File: src/rtl/definitions.sv
// Shared definitions for the shift_sequencer controller and its ShiftRegister.
//
// Contents:
//   DATAWIDTH   - datapath width (8)
//   ADDRWIDTH   - register-file address width
//   SHAMTWIDTH  - shift-amount width, $clog2(DATAWIDTH)
//   shift_op_t  - ShiftRegister mode encoding (same values as the S select)
//   seq_state_t - sequencer FSM states
//   cmd_t       - one latched shift command
//   amount_is_zero() - true when a command needs no shift cycles
package definitions;

  localparam int DATAWIDTH  = 8;
  localparam int ADDRWIDTH  = 5;
  localparam int SHAMTWIDTH = $clog2(DATAWIDTH);

  typedef enum logic [2:0] {
    OP_HOLD = 3'd0,
    OP_LOAD = 3'd1,
    OP_SHR  = 3'd2,
    OP_SHL  = 3'd3,
    OP_ROR  = 3'd4,
    OP_ROL  = 3'd5,
    OP_ASR  = 3'd6,
    OP_SHL0 = 3'd7
  } shift_op_t;

  typedef enum logic [1:0] {
    IDLE,
    LOAD,
    SHIFT,
    DONE
  } seq_state_t;

  typedef struct packed {
    shift_op_t              op;
    logic [SHAMTWIDTH-1:0]  amt;
    logic [DATAWIDTH-1:0]   data;
    logic                   fill;
    logic [ADDRWIDTH-1:0]   addr;
  } cmd_t;

  localparam int CMDWIDTH = $bits(cmd_t);

  localparam logic [SHAMTWIDTH-1:0] CNT_ONE = SHAMTWIDTH'(1);

  // HOLD and LOAD never shift, so their requested amount is ignored.
  function automatic logic amount_is_zero(input cmd_t cmd);
    return (cmd.op == OP_HOLD) || (cmd.op == OP_LOAD) || (cmd.amt == '0);
  endfunction

endpackage

File: src/rtl/shift_cmd_buf.sv
// One-entry command holding register for shift_sequencer.
// Only present when SHIFT_SEQ_CMD_BUF_EN is defined.
//
// Ports:
//   clk   - clock, rising edge
//   clear - synchronous active-low reset; empties the entry
//   push  - store din (only issued while the entry is empty)
//   pop   - release the entry (only issued while it is full)
//   din   - command to store
//   valid - entry holds a command
//   dout  - stored command
`ifdef SHIFT_SEQ_CMD_BUF_EN
module shift_cmd_buf
  import definitions::*;
(
  input  logic                clk,
  input  logic                clear,
  input  logic                push,
  input  logic                pop,
  input  logic [CMDWIDTH-1:0] din,
  output logic                valid,
  output logic [CMDWIDTH-1:0] dout
);

  always_ff @(posedge clk) begin
    if (!clear) begin
      valid <= 1'b0;
    end else if (push) begin
      valid <= 1'b1;
    end else if (pop) begin
      valid <= 1'b0;
    end
  end

  // Payload needs no reset: it is only observed while valid is set.
  always_ff @(posedge clk) begin
    if (push) begin
      dout <= din;
    end
  end

endmodule
`endif

File: src/rtl/shift_sequencer.sv
// Command-driven controller for the 8-bit ShiftRegister datapath.
// Accepts one shift command over cmd_valid/cmd_ready, loads the register,
// steps it through the requested shifts, pulses the register write-enable on
// the last Q-updating cycle and returns the result over rsp_valid/rsp_ready.
//
// Optional feature macro: SHIFT_SEQ_CMD_BUF_EN adds a one-entry command
// buffer so a new command can be accepted while a previous one is running.
//
// Ports:
//   Clock, Clear           - clock; synchronous active-low reset
//   cmd_valid/cmd_ready    - command handshake
//   cmd_op/amt/data/fill/addr - command fields
//   sr_S, sr_D             - ShiftRegister mode select and parallel data
//   sr_MSBIn, sr_LSBIn     - serial fill inputs
//   sr_wr_en, sr_addr      - write-enable pulse and address
//   sr_Q                   - ShiftRegister output
//   rsp_valid/rsp_ready    - response handshake
//   rsp_data, rsp_addr     - result value and destination address
//   busy                   - any state other than IDLE
import definitions::*;

module shift_sequencer (
  input  logic                  Clock,
  input  logic                  Clear,
  input  logic                  cmd_valid,
  output logic                  cmd_ready,
  input  logic [2:0]            cmd_op,
  input  logic [SHAMTWIDTH-1:0] cmd_amt,
  input  logic [DATAWIDTH-1:0]  cmd_data,
  input  logic                  cmd_fill,
  input  logic [ADDRWIDTH-1:0]  cmd_addr,
  output logic [2:0]            sr_S,
  output logic [DATAWIDTH-1:0]  sr_D,
  output logic                  sr_MSBIn,
  output logic                  sr_LSBIn,
  output logic                  sr_wr_en,
  output logic [ADDRWIDTH-1:0]  sr_addr,
  input  logic [DATAWIDTH-1:0]  sr_Q,
  output logic                  rsp_valid,
  input  logic                  rsp_ready,
  output logic [DATAWIDTH-1:0]  rsp_data,
  output logic [ADDRWIDTH-1:0]  rsp_addr,
  output logic                  busy
);

  seq_state_t            state, state_nxt;
  logic [SHAMTWIDTH-1:0] cnt;
  cmd_t                  cmd_q;
  cmd_t                  cmd_in;
  cmd_t                  start_cmd;
  logic                  accept;
  logic                  start;
  logic                  eff_zero;

  always_comb begin
    cmd_in      = '0;
    cmd_in.op   = shift_op_t'(cmd_op);
    cmd_in.amt  = cmd_amt;
    cmd_in.data = cmd_data;
    cmd_in.fill = cmd_fill;
    cmd_in.addr = cmd_addr;
  end

`ifdef SHIFT_SEQ_CMD_BUF_EN
  logic                buf_valid;
  logic                buf_push;
  logic                buf_pop;
  logic [CMDWIDTH-1:0] buf_dout;

  assign cmd_ready = !buf_valid;
  assign accept    = cmd_valid && cmd_ready;
  // In IDLE the buffer is necessarily empty when ready, so the command
  // bypasses it; anywhere else it is parked for later.
  assign buf_push  = accept && (state != IDLE);
  // A parked command starts either from IDLE (it arrived on the DONE exit
  // cycle) or straight out of DONE without an IDLE bubble.
  assign buf_pop   = buf_valid && ((state == IDLE) || ((state == DONE) && rsp_ready));
  assign start     = buf_pop || (accept && (state == IDLE));
  assign start_cmd = buf_pop ? cmd_t'(buf_dout) : cmd_in;

  shift_cmd_buf u_cmd_buf (
    .clk   (Clock),
    .clear (Clear),
    .push  (buf_push),
    .pop   (buf_pop),
    .din   (cmd_in),
    .valid (buf_valid),
    .dout  (buf_dout)
  );
`else
  assign cmd_ready = (state == IDLE);
  assign accept    = cmd_valid && cmd_ready;
  assign start     = accept;
  assign start_cmd = cmd_in;
`endif

  assign eff_zero = amount_is_zero(cmd_q);

  always_comb begin
    state_nxt = state;
    case (state)
      IDLE:    if (start) state_nxt = LOAD;
      LOAD:    state_nxt = eff_zero ? DONE : SHIFT;
      SHIFT:   if (cnt == CNT_ONE) state_nxt = DONE;
      DONE:    if (rsp_ready) state_nxt = start ? LOAD : IDLE;
      default: state_nxt = IDLE;
    endcase
  end

  always_ff @(posedge Clock) begin
    if (!Clear) begin
      state <= IDLE;
      cnt   <= '0;
    end else begin
      state <= state_nxt;
      if (state == LOAD) begin
        cnt <= cmd_q.amt;
      end else if (state == SHIFT) begin
        cnt <= cnt - CNT_ONE;
      end
    end
  end

  // Command payload is only consumed in LOAD/SHIFT/DONE, so it is not reset.
  always_ff @(posedge Clock) begin
    if (start) begin
      cmd_q <= start_cmd;
    end
  end

  always_comb begin
    sr_S      = 3'(OP_HOLD);
    sr_D      = '0;
    sr_MSBIn  = 1'b0;
    sr_LSBIn  = 1'b0;
    sr_wr_en  = 1'b0;
    sr_addr   = '0;
    rsp_valid = 1'b0;
    rsp_data  = '0;
    rsp_addr  = '0;
    busy      = (state != IDLE);
    case (state)
      LOAD: begin
        sr_S     = 3'(OP_LOAD);
        sr_D     = cmd_q.data;
        sr_wr_en = eff_zero;
      end
      SHIFT: begin
        sr_S     = cmd_q.op;
        sr_MSBIn = (cmd_q.op == OP_SHR) && cmd_q.fill;
        sr_LSBIn = (cmd_q.op == OP_SHL) && cmd_q.fill;
        // Final shift: the register captures wr_en/addr with the last Q.
        sr_wr_en = (cnt == CNT_ONE);
      end
      DONE: begin
        rsp_valid = 1'b1;
        rsp_data  = sr_Q;
        rsp_addr  = cmd_q.addr;
      end
      default: ;
    endcase
    if (sr_wr_en) begin
      sr_addr = cmd_q.addr;
    end
  end

endmodule

File: config.mk
export PLATFORM = ihp-sg13g2
export DESIGN_NAME = shift_sequencer
export DESIGN_NICKNAME = d
export VERILOG_FILES = /design/src/rtl/definitions.sv /design/src/rtl/shift_cmd_buf.sv /design/src/rtl/shift_sequencer.sv
export SDC_FILE = /design/constraint.sdc
export NUM_CORES = 1
export LEC_CHECK = 0
export BUFFER_PORTS_ARGS = -buffer_cell sg13g2_buf_2
export CAP_MARGIN = 10
export CORE_MARGIN = 24
export CORE_UTILIZATION = 44
export CTS_CLUSTER_SIZE = 6
export DETAILED_ROUTE_END_ITERATION = 8
export GPL_TIMING_DRIVEN = 0
export HOLD_SLACK_MARGIN = 0.15
export PLACE_DENSITY = 0.78
export SLEW_MARGIN = 10
export SYNTH_ARGS = -nofsm -noshare
export SYNTH_HDL_FRONTEND = slang
export SYNTH_SLANG_ARGS = --single-unit
File: constraint.sdc
create_clock -name Clock -period 1.1 [get_ports Clock]
set_input_delay 0.22 -clock Clock [delete_from_list [all_inputs] [get_ports Clock]]
set_output_delay 0.22 -clock Clock [all_outputs]
set_load 0.02 [all_outputs]
==> results of run 1 <==
-- what timing repair did --
action                                  CTS  global route
gates resized for setup                  41            15
hold buffers                              0             0
setup buffers                            17            10
pin swaps                                15             8
hold endpoints to repair                  0             0
endpoints found under the setup margin   33            50
-- power by group through the flow --
stage                     Clock (mW)  Sequential [mW]  Combinational, mW
after global placement             0             1.60              0.579
after CTS                      0.384             1.60              0.690
after floorplan                    0             1.57              0.436
after global routing           0.425             1.63              0.802
final                          0.387             1.61              0.752
after detailed placement           0             1.61              0.608
-- logic make-up after synthesis --
group	after synthesis	synth area share, %
AOI/OAI and AO/OA	8	3.19
xor gates and xnor gates	3	1.82
buffers and inverters	8	6.98
DFF	25	51.2
muxes	23	17.7
other	1	0.303
and+or+nand+nor	49	18.8
-- synth_stat cells --
library cell	n	share of area [%]
mux2_1	20	15
nor2_1	6	1.8
inv_1	2	0.46
nand3_1	1	0.38
nand4_1	1	0.46
tiehi	1	0.30
buf_8	2	2.0
nand3b_1	1	0.53
nor3_1	2	0.76
nor2_2	1	0.46
buf_16	2	3.8
dfrbpq_1	25	51
nand2b_1	1	0.38
nand2_2	2	0.91
xnor2_1	2	1.2
xor2_1	1	0.61
a21o_1	1	0.53
buf_2	2	0.76
o21ai_1	3	1.1
and2_1	31	12
mux2_2	3	2.5
nor2b_2	2	1.1
nand2_1	1	0.30
a21oi_1	4	1.5
-- metal layers --
layer   share of wire, %  up-vias  track usage, %
Metal5                 0        -               0
Metal4               6.5        0           0.485
Metal3                31       41            7.71
Metal2                63      574            18.8
Metal1                 -      628               -
-- how the worst max path moves through the flow --
stage / to / start / cells after the start / slack, ns
after CTS: sr_addr[0] / state[1] / 6 / -0.18
after global routing: sr_addr[2] / state[1] / 6 / -0.36
after floorplan: sr_LSBIn / state[1] / 5 / 0.03
after detailed placement: sr_addr[0] / state[1] / 7 / -0.20
after global placement: sr_addr[4] / state[0] / 6 / -0.04
final: sr_addr[2] / state[1] / 6 / -0.26
-- worst max-delay path, stage by stage (launching register included) --
cell      delay, ns
dfrbpq_2       0.21
buf_8          0.08
nor2b_2        0.12
nand3_1        0.17
nand2_2        0.12
and2_1         0.13
buf_2          0.11
-- sequential cells by signal (all words and copies together), names as in the netlist --
name / cells
state: 2
cnt: 3
cmd_q: 20
-- cell type report --
type / instances / area [um^2] / area share, %
Buffer: 2 / 47.2 / 1.22
Clock buffer: 5 / 72.6 / 1.87
Clock inverter: 3 / 16.3 / 0.422
Inverter: 2 / 10.9 / 0.281
Multi-Input combinational cell: 83 / 1000 / 25.9
Sequential cell: 25 / 1230 / 31.7
Tie cell: 25 / 181 / 4.69
Timing Repair Buffer: 96 / 1310 / 33.9
-- cells in the final DEF (no fill, tap or decap) --
cell type,synthesis,routed
o21ai_1,3,3
tiehi,1,25
a21o_1,1,1
nor3_1,2,2
nand3b_1,1,1
buf_8,2,24
buf_2,2,50
dfrbpq_2,0,2
inv_1,2,5
nor2_2,1,1
nor2_1,6,6
nand2_2,2,2
nor2b_2,2,2
nand2_1,1,1
buf_1,0,18
nand2b_1,1,1
xor2_1,1,1
dfrbpq_1,25,23
buf_16,2,4
buf_4,0,7
xnor2_1,2,2
mux2_1,20,20
and2_2,0,5
mux2_2,3,3
nand4_1,1,1
and2_1,31,26
nand3_1,1,1
a21oi_1,4,4
-- stage by stage --
step | hold slack (ns) | cells | power (mW) | worst slack, ns
after CTS | 0.151 | 234 | 2.67 | -0.183
after global placement | 0.307 | 207 | 2.18 | -0.0431
after global routing | 0.148 | 241 | 2.85 | -0.358
after floorplan | 0.291 | 141 | 2.01 | 0.0329
final | 0.169 | 241 | 2.75 | -0.256
after detailed placement | 0.310 | 213 | 2.22 | -0.204
==> flow_summary.json, run 1 <==
{
  "status": "finished, violations left",
  "violations": "negative setup slack",
  "pwr-share-clk_pct": 14.1,
  "finalInstanceArea_um2": 3870,
  "dieArea_um2": 14800,
  "worstPathMaxFanout": 6,
  "hold_violations": 0,
  "routed_wl_mm": 7.50,
  "ys_ff_latch": 25,
  "wl_metal3_mm": 2.29,
  "n_antenna_cell": 0,
  "setup_ws_ns": -0.256,
  "wl_metal2_mm": 4.72,
  "initial_utilization_pct": 47.9,
  "cts_sinks": 25,
  "die_h_um": 122,
  "path_clk_slew_ns": 0.05,
  "max_cap_viol_count": 0,
  "nFillCells": 186,
  "cts_buffer_depth": 2,
  "ir_drop_v": 0.0126,
  "grt_pass1_wl_mm": 9.48,
  "grt-ovfl-total": 0,
  "design.core.area_um2": 5000,
  "first_iter_violations": 89,
  "setup_violations": 34,
  "holdPathStages": 2,
  "postRouteAntennaNets": 0,
  "slew_violations": 0,
  "tap_cells": 0,
  "r2r_cells": 11,
  "synth_area_per_cell_um2": 20.4,
  "grt_pass1_vias": 1245,
  "hold_path_end": "state[1]",
  "yosys_warnings": 1,
  "cts_tree": "done",
  "p_leak_nw": 119,
  "antenna_found_initial": 0,
  "post-route-drc-count": 0,
  "worst_pin_slew_ns": 0.157,
  "avgRoutedWirePerCell_um": 31.1,
  "ys_types": 24,
  "root_buffer": "buf_4",
  "ioPinCount": 67,
  "die_w_um": 122,
  "nNetsFinal": 272,
  "r2r_slack_ns": -0.18,
  "dp_hpwl_mm": 4.90,
  "reg2reg_from": "state[1]",
  "post-route-util_pct": 77.5,
  "worstReg2RegEnd": "state[0]",
  "place_area_um2": 3210,
  "start_kind": "register",
  "tns_ns": -4.79,
  "syn_inst": 117,
  "cts-buffers-inserted": 5,
  "arrival_ns": 1.14,
  "area_delta_synth_final_pct": 61.9,
  "clock_skew_ns": 0.00624,
  "num_rows": 18,
  "max_freq_mhz": 737,
  "power_frac_comb_pct": 27.4,
  "synth_area_um2": 2390,
  "drive_gt1_share_pct": 41.5,
  "routed-wl-metal4_um": 489,
  "p_int_mw": 2.12,
  "cp-end-kind": "output port",
  "drv_fanout": 0,
  "criticalPathCategory": "reg2out",
  "fin_crit_sh_pct": 123,
  "max-slew-margin-rel_pct": 93.7,
  "gp_congestion": 0.509,
  "port-buffer-count": 66,
  "hold_path.class": "in2reg",
  "period_needed_ns": 1.36,
  "cts_max_level": 2,
  "clk_latency_ns": 0.20,
  "firstDrtPassIters": 4,
  "synth-seq-area-share_pct": 51.2,
  "rsz0062_at_grt": "true",
  "grt_max_degree": 9,
  "cellPowerDensity_nw_per_um2": 710,
  "swShare_pct": 22.9,
  "vias_per_cell": 5.16,
  "num_vias": 1243,
  "critPathRequiredTime_ns": 0.88,
  "hold_path.startpoint": "rsp_ready",
  "p_sw_uw": 629,
  "seqPwrFrac_pct": 58.5,
  "track_usage_pct": 6.39
}
(Power assumes the default switching activity.)
==> inputs of run 2 (changes only) <==
==> constraint.sdc (replaced) <==
create_clock -name Clock -period 1.1 [get_ports Clock]
set_input_delay 0.11 -clock Clock [delete_from_list [all_inputs] [get_ports Clock]]
set_output_delay 0.11 -clock Clock [all_outputs]
set_load 0.02 [all_outputs]
==> run 2 against run 1 <==
Critical endpoint is now sr_addr[3]. Count of clock-buffer cells in the layout did not move. Clock power is 2% lower. Sequential power is essentially flat. Register-to-register slack gained 0.28 ns. Maximum frequency increased by 15%. Global-route usage down 0.33 points. Wire length shrank 13%. Critical path depth stayed put. Hold slack improved by 0.088 ns. Sequential cell count stayed put. Largest cell class unchanged. The run still ends with negative setup slack unresolved.
==> flow_summary.json, run 2 (synthesis gave the netlist of run 1 again) <==
{
  "worst_pin_slew_ns": 0.133,
  "die_w_um": 122,
  "clock_skew_ns": 0.00397,
  "grt_max_degree": 9,
  "hold_path.class": "in2reg",
  "p_int_mw": 2.11,
  "hold_violations": 0,
  "firstDrtPassIters": 4,
  "tap_cells": 0,
  "path_clk_slew_ns": 0.05,
  "first_iter_violations": 42,
  "p_leak_nw": 113,
  "max-slew-margin-rel_pct": 94.7,
  "grt-ovfl-total": 0,
  "swShare_pct": 21.8,
  "reg.largest.list": "cmd_q x20, cnt x3, state x2",
  "seq_area_um2": 1230,
  "criticalPathCategory": "reg2out",
  "ir_drop_v": 0.00673,
  "n_antenna_cell": 0,
  "vias_per_cell": 4.94,
  "setup_violations": 16,
  "slew_violations": 0,
  "rsz0062_at_grt": "true",
  "routed_wl_mm": 6.55,
  "max_cap_viol_count": 0,
  "regMostFlops": "cmd_q",
  "crit_path_top_delay_cell": "dfrbpq_2",
  "layout_common_cells": "63 x buf_2, 30 x and2_1, 25 x tiehi",
  "port-buffer-count": 66,
  "nFillCells": 187,
  "grt_pass1_wl_mm": 9.21,
  "seqPwrFrac_pct": 59.3,
  "root_buffer": "buf_4",
  "avgRoutedWirePerCell_um": 25.7,
  "num_vias": 1259,
  "cts-buffers-inserted": 5,
  "final_common_cell": "buf_2",
  "arrival_ns": 1.07,
  "gp_congestion": 0.509,
  "ioPinCount": 67,
  "clk_latency_ns": 0.20,
  "max_freq_mhz": 849,
  "num_rows": 18,
  "cts_buffer_depth": 2,
  "cts_tree": "done",
  "initial_utilization_pct": 47.9,
  "drv_fanout": 0,
  "drive_gt1_share_pct": 36.5,
  "power_frac_comb_pct": 26.7,
  "design.core.area_um2": 5000,
  "start_kind": "register",
  "status": "finished, violations left",
  "area_delta_synth_final_pct": 62.7,
  "dp_hpwl_mm": 4.90,
  "path_cells": "buf_8 > nor2b_2 > nand3_1 > nand2_2 > and2_1 > buf_8",
  "worstPathMaxFanout": 6,
  "cellPowerDensity_nw_per_um2": 695,
  "critPathRequiredTime_ns": 0.99,
  "cp-end-kind": "output port",
  "dp_slack_ns": -0.0941,
  "track_usage_pct": 6.06,
  "worst_path_largest_cell_delay_ns": 0.21,
  "grt_pass1_vias": 1278,
  "pwr-share-clk_pct": 14.0,
  "multi_input_area_um2": 994,
  "violations": "negative setup slack",
  "crit_top_cell": "buf_8",
  "antenna_found_initial": 0,
  "p_sw_uw": 590,
  "die_h_um": 122,
  "tns_ns": -0.547,
  "period_needed_ns": 1.18,
  "nNetsFinal": 286,
  "largest_reg_flops": 20,
  "dieArea_um2": 14800,
  "post-route-drc-count": 0,
  "setup_ws_ns": -0.0785,
  "fin_crit_sh_pct": 107,
  "cts_max_level": 2,
  "postRouteAntennaNets": 0,
  "cts_sinks": 25
}
[run 2: changes by cell type in the layout (fill, tap and decap cells not counted)]
| cell | previous run | this run |
|---|---|---|
| and2_2 | 5 | 1 |
| buf_1 | 18 | 12 |
| buf_8 | 24 | 13 |
| buf_2 | 50 | 63 |
| buf_16 | 4 | 1 |
| buf_4 | 7 | 5 |
| and2_1 | 26 | 30 |
| dlygate4sd3_1 | 0 | 23 |
[run 2: area by class of cell]
class,count,share of cell area [%]
Tie cell,25,4.66
Multi-Input combinational cell,83,25.6
Inverter,2,0.280
Clock inverter,3,0.420
Timing Repair Buffer,109,34.2
Buffer,3,1.45
Sequential cell,25,31.6
Clock buffer,5,1.87
[run 2: worst max-delay path, delay by kind of cell (launching register included)]
kind | cells | cell delay, ns
simple gates | 4 | 0.49
buf+inv | 2 | 0.17
flops | 1 | 0.21
[run 2: final timing paths]
| kind | start | to | slack [ns] | depth (start not counted) |
|---|---|---|---|---|
| max | state[1] | sr_addr[3] | -0.08 | 6 |
| min | cmd_valid | state[0] | 0.26 | 4 |
| max reg2reg | state[0] | cmd_q[3] | 0.10 | 6 |
| min reg2reg | cmd_q[11] | cmd_q[11] | 0.32 | 1 |
[run 2: per-layer routing]
layer | wire length, um | vias up | track usage, %
Metal4 | 184 | 0 | 0.226
Metal3 | 2070 | 32 | 7.64
Metal2 | 4290 | 574 | 17.7
Metal5 | 0 | - | 0
Metal1 | - | 653 | -
[run 2: power by group through the flow]
stage,sequential [mW],clock (mW),combinational (mW)
final,1.60,0.378,0.723
after global routing,1.62,0.416,0.776
after CTS,1.60,0.384,0.698
after detailed placement,1.61,0,0.608
after global placement,1.60,0,0.579
after floorplan,1.57,0,0.436
[run 2: what timing repair did]
action	4_1_cts	5_1_grt
hold endpoints to repair	25	0
setup buffers	13	6
setup endpoints to repair	27	41
gates cloned	0	0
hold buffers	23	0
gates resized for setup	20	8
pin swaps	9	5
[run 2: stage by stage]
step	utilization, %	hold slack (ns)	power (mW)	instances	cell area [um^2]
final	77.9	0.258	2.70	255	3890
after detailed placement	64.2	0.256	2.22	213	3210
after global routing	77.9	0.260	2.81	255	3890
after floorplan	-	0.181	2.01	141	2570
after global placement	63.3	0.255	2.18	207	3160
after CTS	76.5	0.252	2.68	254	3820
==> inputs of run 3 (changes only) <==
CORE_UTILIZATION = 48   (was 44)
PLACE_DENSITY = 0.84   (was 0.78)
SETUP_SLACK_MARGIN = 0.5   (was default)
==> run 3 against run 2 <==
The run now fails in 4_1_cts. Synthesized area did not move. Synthesized cell count did not move.
==> flow_summary.json, run 3 <==
{
  "yosysTopAreaCellShare_pct": 51.2,
  "haltStage": "4_1_cts",
  "root_buffer": "buf_4",
  "stop_error": "[ERROR DPL-0033] detailed placement checks failed during check placement.",
  "ioPinCount": 67,
  "cts_hold_buf": 21,
  "cts_max_level": 2,
  "yosysTopAreaCell": "dfrbpq_1",
  "synth_area_leaders": "dfrbpq_1 51%, mux2_1 15%, and2_1 12%",
  "gp_congestion": 0.548,
  "num_rows": 18,
  "status": "did not finish",
  "yosys_warnings": 1,
  "cts_setup_buffers": 29,
  "ctsResizeCount": 65,
  "syn_inst": 117,
  "dp_hpwl_mm": 5.04,
  "cts_sinks": 25,
  "cts-buffers-inserted": 5,
  "die_w_um": 119,
  "synthTopCellsByCount": "31 x and2_1, 25 x dfrbpq_1, 20 x mux2_1",
  "synth_area_um2": 2390,
  "ys_types": 24,
  "place_area_um2": 3330,
  "ys_ff_latch": 25,
  "synth_flop_cell": "dfrbpq_1",
  "synth_area_per_cell_um2": 20.4,
  "die_h_um": 119,
  "synth-seq-area-share_pct": 51.2,
  "yosysMostFrequentCell": "and2_1",
  "port-buffer-count": 66,
  "initial_utilization_pct": 49.8,
  "cts_buffer_depth": 2
}
run 3: cell families after synthesis:
kind of cell / count (synthesis) / share of synthesized area [%]
multiplexers: 23 / 17.7
AND/OR/NAND/NOR: 49 / 18.8
other: 1 / 0.303
flip-flops: 25 / 51.2
AO/OA/AOI/OAI: 8 / 3.19
buffers and inverters: 8 / 6.98
XOR/XNOR: 3 / 1.82
run 3: per-stage QoR:
stage          instances  hold WS, ns  setup WS [ns]  utilization, %  setup TNS, ns
2_1_floorplan        141        0.181          0.207               -              0
3_3_place_gp         207        0.254         0.0655            68.5              0
3_5_place_dp         213        0.257         -0.283            69.4          -3.66
==> inputs of run 4 (changes only) <==
CORE_AREA = 24 24 115 118   (was default)
CORE_MARGIN = default   (was 24)
CORE_UTILIZATION = default   (was 48)
CTS_CLUSTER_SIZE = default   (was 6)
DIE_AREA = 0 0 139 142   (was default)
HOLD_SLACK_MARGIN = default   (was 0.15)
PLACE_DENSITY = default   (was 0.84)
PLACE_DENSITY_LB_ADDON = 0.15   (was default)
SETUP_SLACK_MARGIN = default   (was 0.5)
==> run 4 against run 3 <==
The flow now finishes, with violations (negative setup slack).
==> flow_summary.json, run 4 (synthesis gave the netlist of run 1 again) <==
{
  "multi_input_area_um2": 996,
  "ioPinCount": 67,
  "grtUsagemetal4_pct": 0,
  "grt-ovfl-total": 0,
  "use_metal2_pct": 10.5,
  "design.core.area_um2": 8230,
  "die_h_um": 142,
  "dieArea_um2": 19700,
  "cts-buffers-inserted": 5,
  "area_delta_synth_final_pct": 45.1,
  "arrival_ns": 1.03,
  "use_metal3_pct": 5.98,
  "die_w_um": 139,
  "grt_pass1_vias": 1197,
  "stdcell_count": 230,
  "n_antenna_cell": 0,
  "gp_congestion": 0.515,
  "largest_reg_flops": 20,
  "worstPathMaxFanout": 6,
  "slew_violations": 0,
  "clock_skew_ns": 0.00490,
  "vias_per_cell": 4.65,
  "tap_cells": 0,
  "num_vias": 1069,
  "routed_wl_mm": 5.56,
  "root_buffer": "buf_4",
  "seq_area_um2": 1230,
  "max_freq_mhz": 876,
  "max-slew-margin-rel_pct": 93.1,
  "cellPowerDensity_nw_per_um2": 754,
  "setup_violations": 7,
  "regMostFlops": "cmd_q",
  "path_clk_slew_ns": 0.05,
  "crit_path_top_delay_cell": "dfrbpq_2",
  "worst_path_largest_cell_delay_ns": 0.21,
  "avgRoutedWirePerCell_um": 24.2,
  "rsz0062_at_grt": "true",
  "antenna_found_initial": 0,
  "clk_latency_ns": 0.20,
  "grt_max_degree": 9,
  "start_kind": "register",
  "hold_violations": 0,
  "drv_fanout": 0,
  "reg.largest.list": "cmd_q x20, cnt x3, state x2",
  "worst_pin_slew_ns": 0.173,
  "path_cells": "buf_8 > nor2b_2 > nand3_1 > nand2_2 > and2_1 > buf_8",
  "ir_drop_v": 0.00636,
  "p_leak_nw": 319,
  "grt_pass1_wl_mm": 8.19,
  "crit_top_cell": "buf_8",
  "num_rows": 24,
  "post-route-drc-count": 0,
  "post-route-util_pct": 42.2,
  "status": "finished, violations left",
  "hold_path.class": "in2reg",
  "grt.busiest_layer": "Metal2",
  "setup_ws_ns": -0.0417,
  "period_needed_ns": 1.14,
  "initial_utilization_pct": 29.1,
  "nFillCells": 533,
  "dp.cells": 213,
  "cts_sinks": 25,
  "cts_tree": "done",
  "cts_max_level": 2,
  "cts_buffer_depth": 2,
  "port-buffer-count": 66,
  "nNetsFinal": 261,
  "firstDrtPassIters": 4,
  "dp_hpwl_mm": 4.62,
  "violations": "negative setup slack",
  "criticalPathCategory": "reg2out",
  "cp-end-kind": "output port",
  "track_usage_pct": 3.97,
  "layout_common_cells": "61 x buf_2, 29 x and2_1, 25 x tiehi",
  "max_cap_viol_count": 0,
  "critPathRequiredTime_ns": 0.99,
  "fin_crit_sh_pct": 104,
  "final_common_cell": "buf_2",
  "first_iter_violations": 28,
  "drive_gt1_share_pct": 40.0,
  "hold_slack_ns": 0.0489,
  "cts_hold_buf": 0,
  "tns_ns": -0.202,
  "dp_slack_ns": -0.214,
  "postRouteAntennaNets": 0
}
run 4: worst max-delay path, delay by kind of cell (launching register included):
family | cells | cell delay (ns)
flops | 1 | 0.21
buf+inv | 2 | 0.16
simple gates | 4 | 0.47
run 4: path summary, 6_finish.rpt:
kind	end	slack, ns	from	cells past startpoint
max reg2reg	cmd_q[1]	0.11	state[1]	7
min	state[1]	0.05	rsp_ready	2
min reg2reg	cmd_q[6]	0.32	cmd_q[6]	1
max	sr_addr[2]	-0.04	state[1]	6
run 4: timing repair:
action,4_1_cts,5_1_grt
resized for setup,21,5
pin swaps,9,7
endpoints found under the setup margin,43,40
setup buffers,10,4
run 4: metrics by stage:
| stage | total power [mW] | cell area, um^2 |
|---|---|---|
| floorplan | 2.01 | 2570 |
| finish | 2.62 | 3470 |
| detailed placement | 2.21 | 3210 |
| global placement | 2.20 | 3160 |
| global route | 2.76 | 3470 |
| CTS | 2.63 | 3430 |
run 4: power breakdown:
part	internal, mW	switching, mW
Combinational	0.391	0.253
Sequential	1.49	0.0939
Clock	0.176	0.206
Total	2.06	0.554
run 4: final cells by class:
class / instances / share of cell area, %
plain buffers: 3 / 2.04
clock buffers: 5 / 2.09
clock inverters: 3 / 0.470
inverters: 2 / 0.314
multi-input cells: 83 / 28.7
flip-flops and latches: 25 / 35.4
tie cells: 25 / 5.23
repair buffers: 84 / 25.8
run 4: layer usage:
layer / wire (um) / vias to the layer above
Metal3: 2210 / 6
Metal2: 3310 / 456
Metal5: 0 / -
Metal4: 38 / 0
Metal1: - / 607
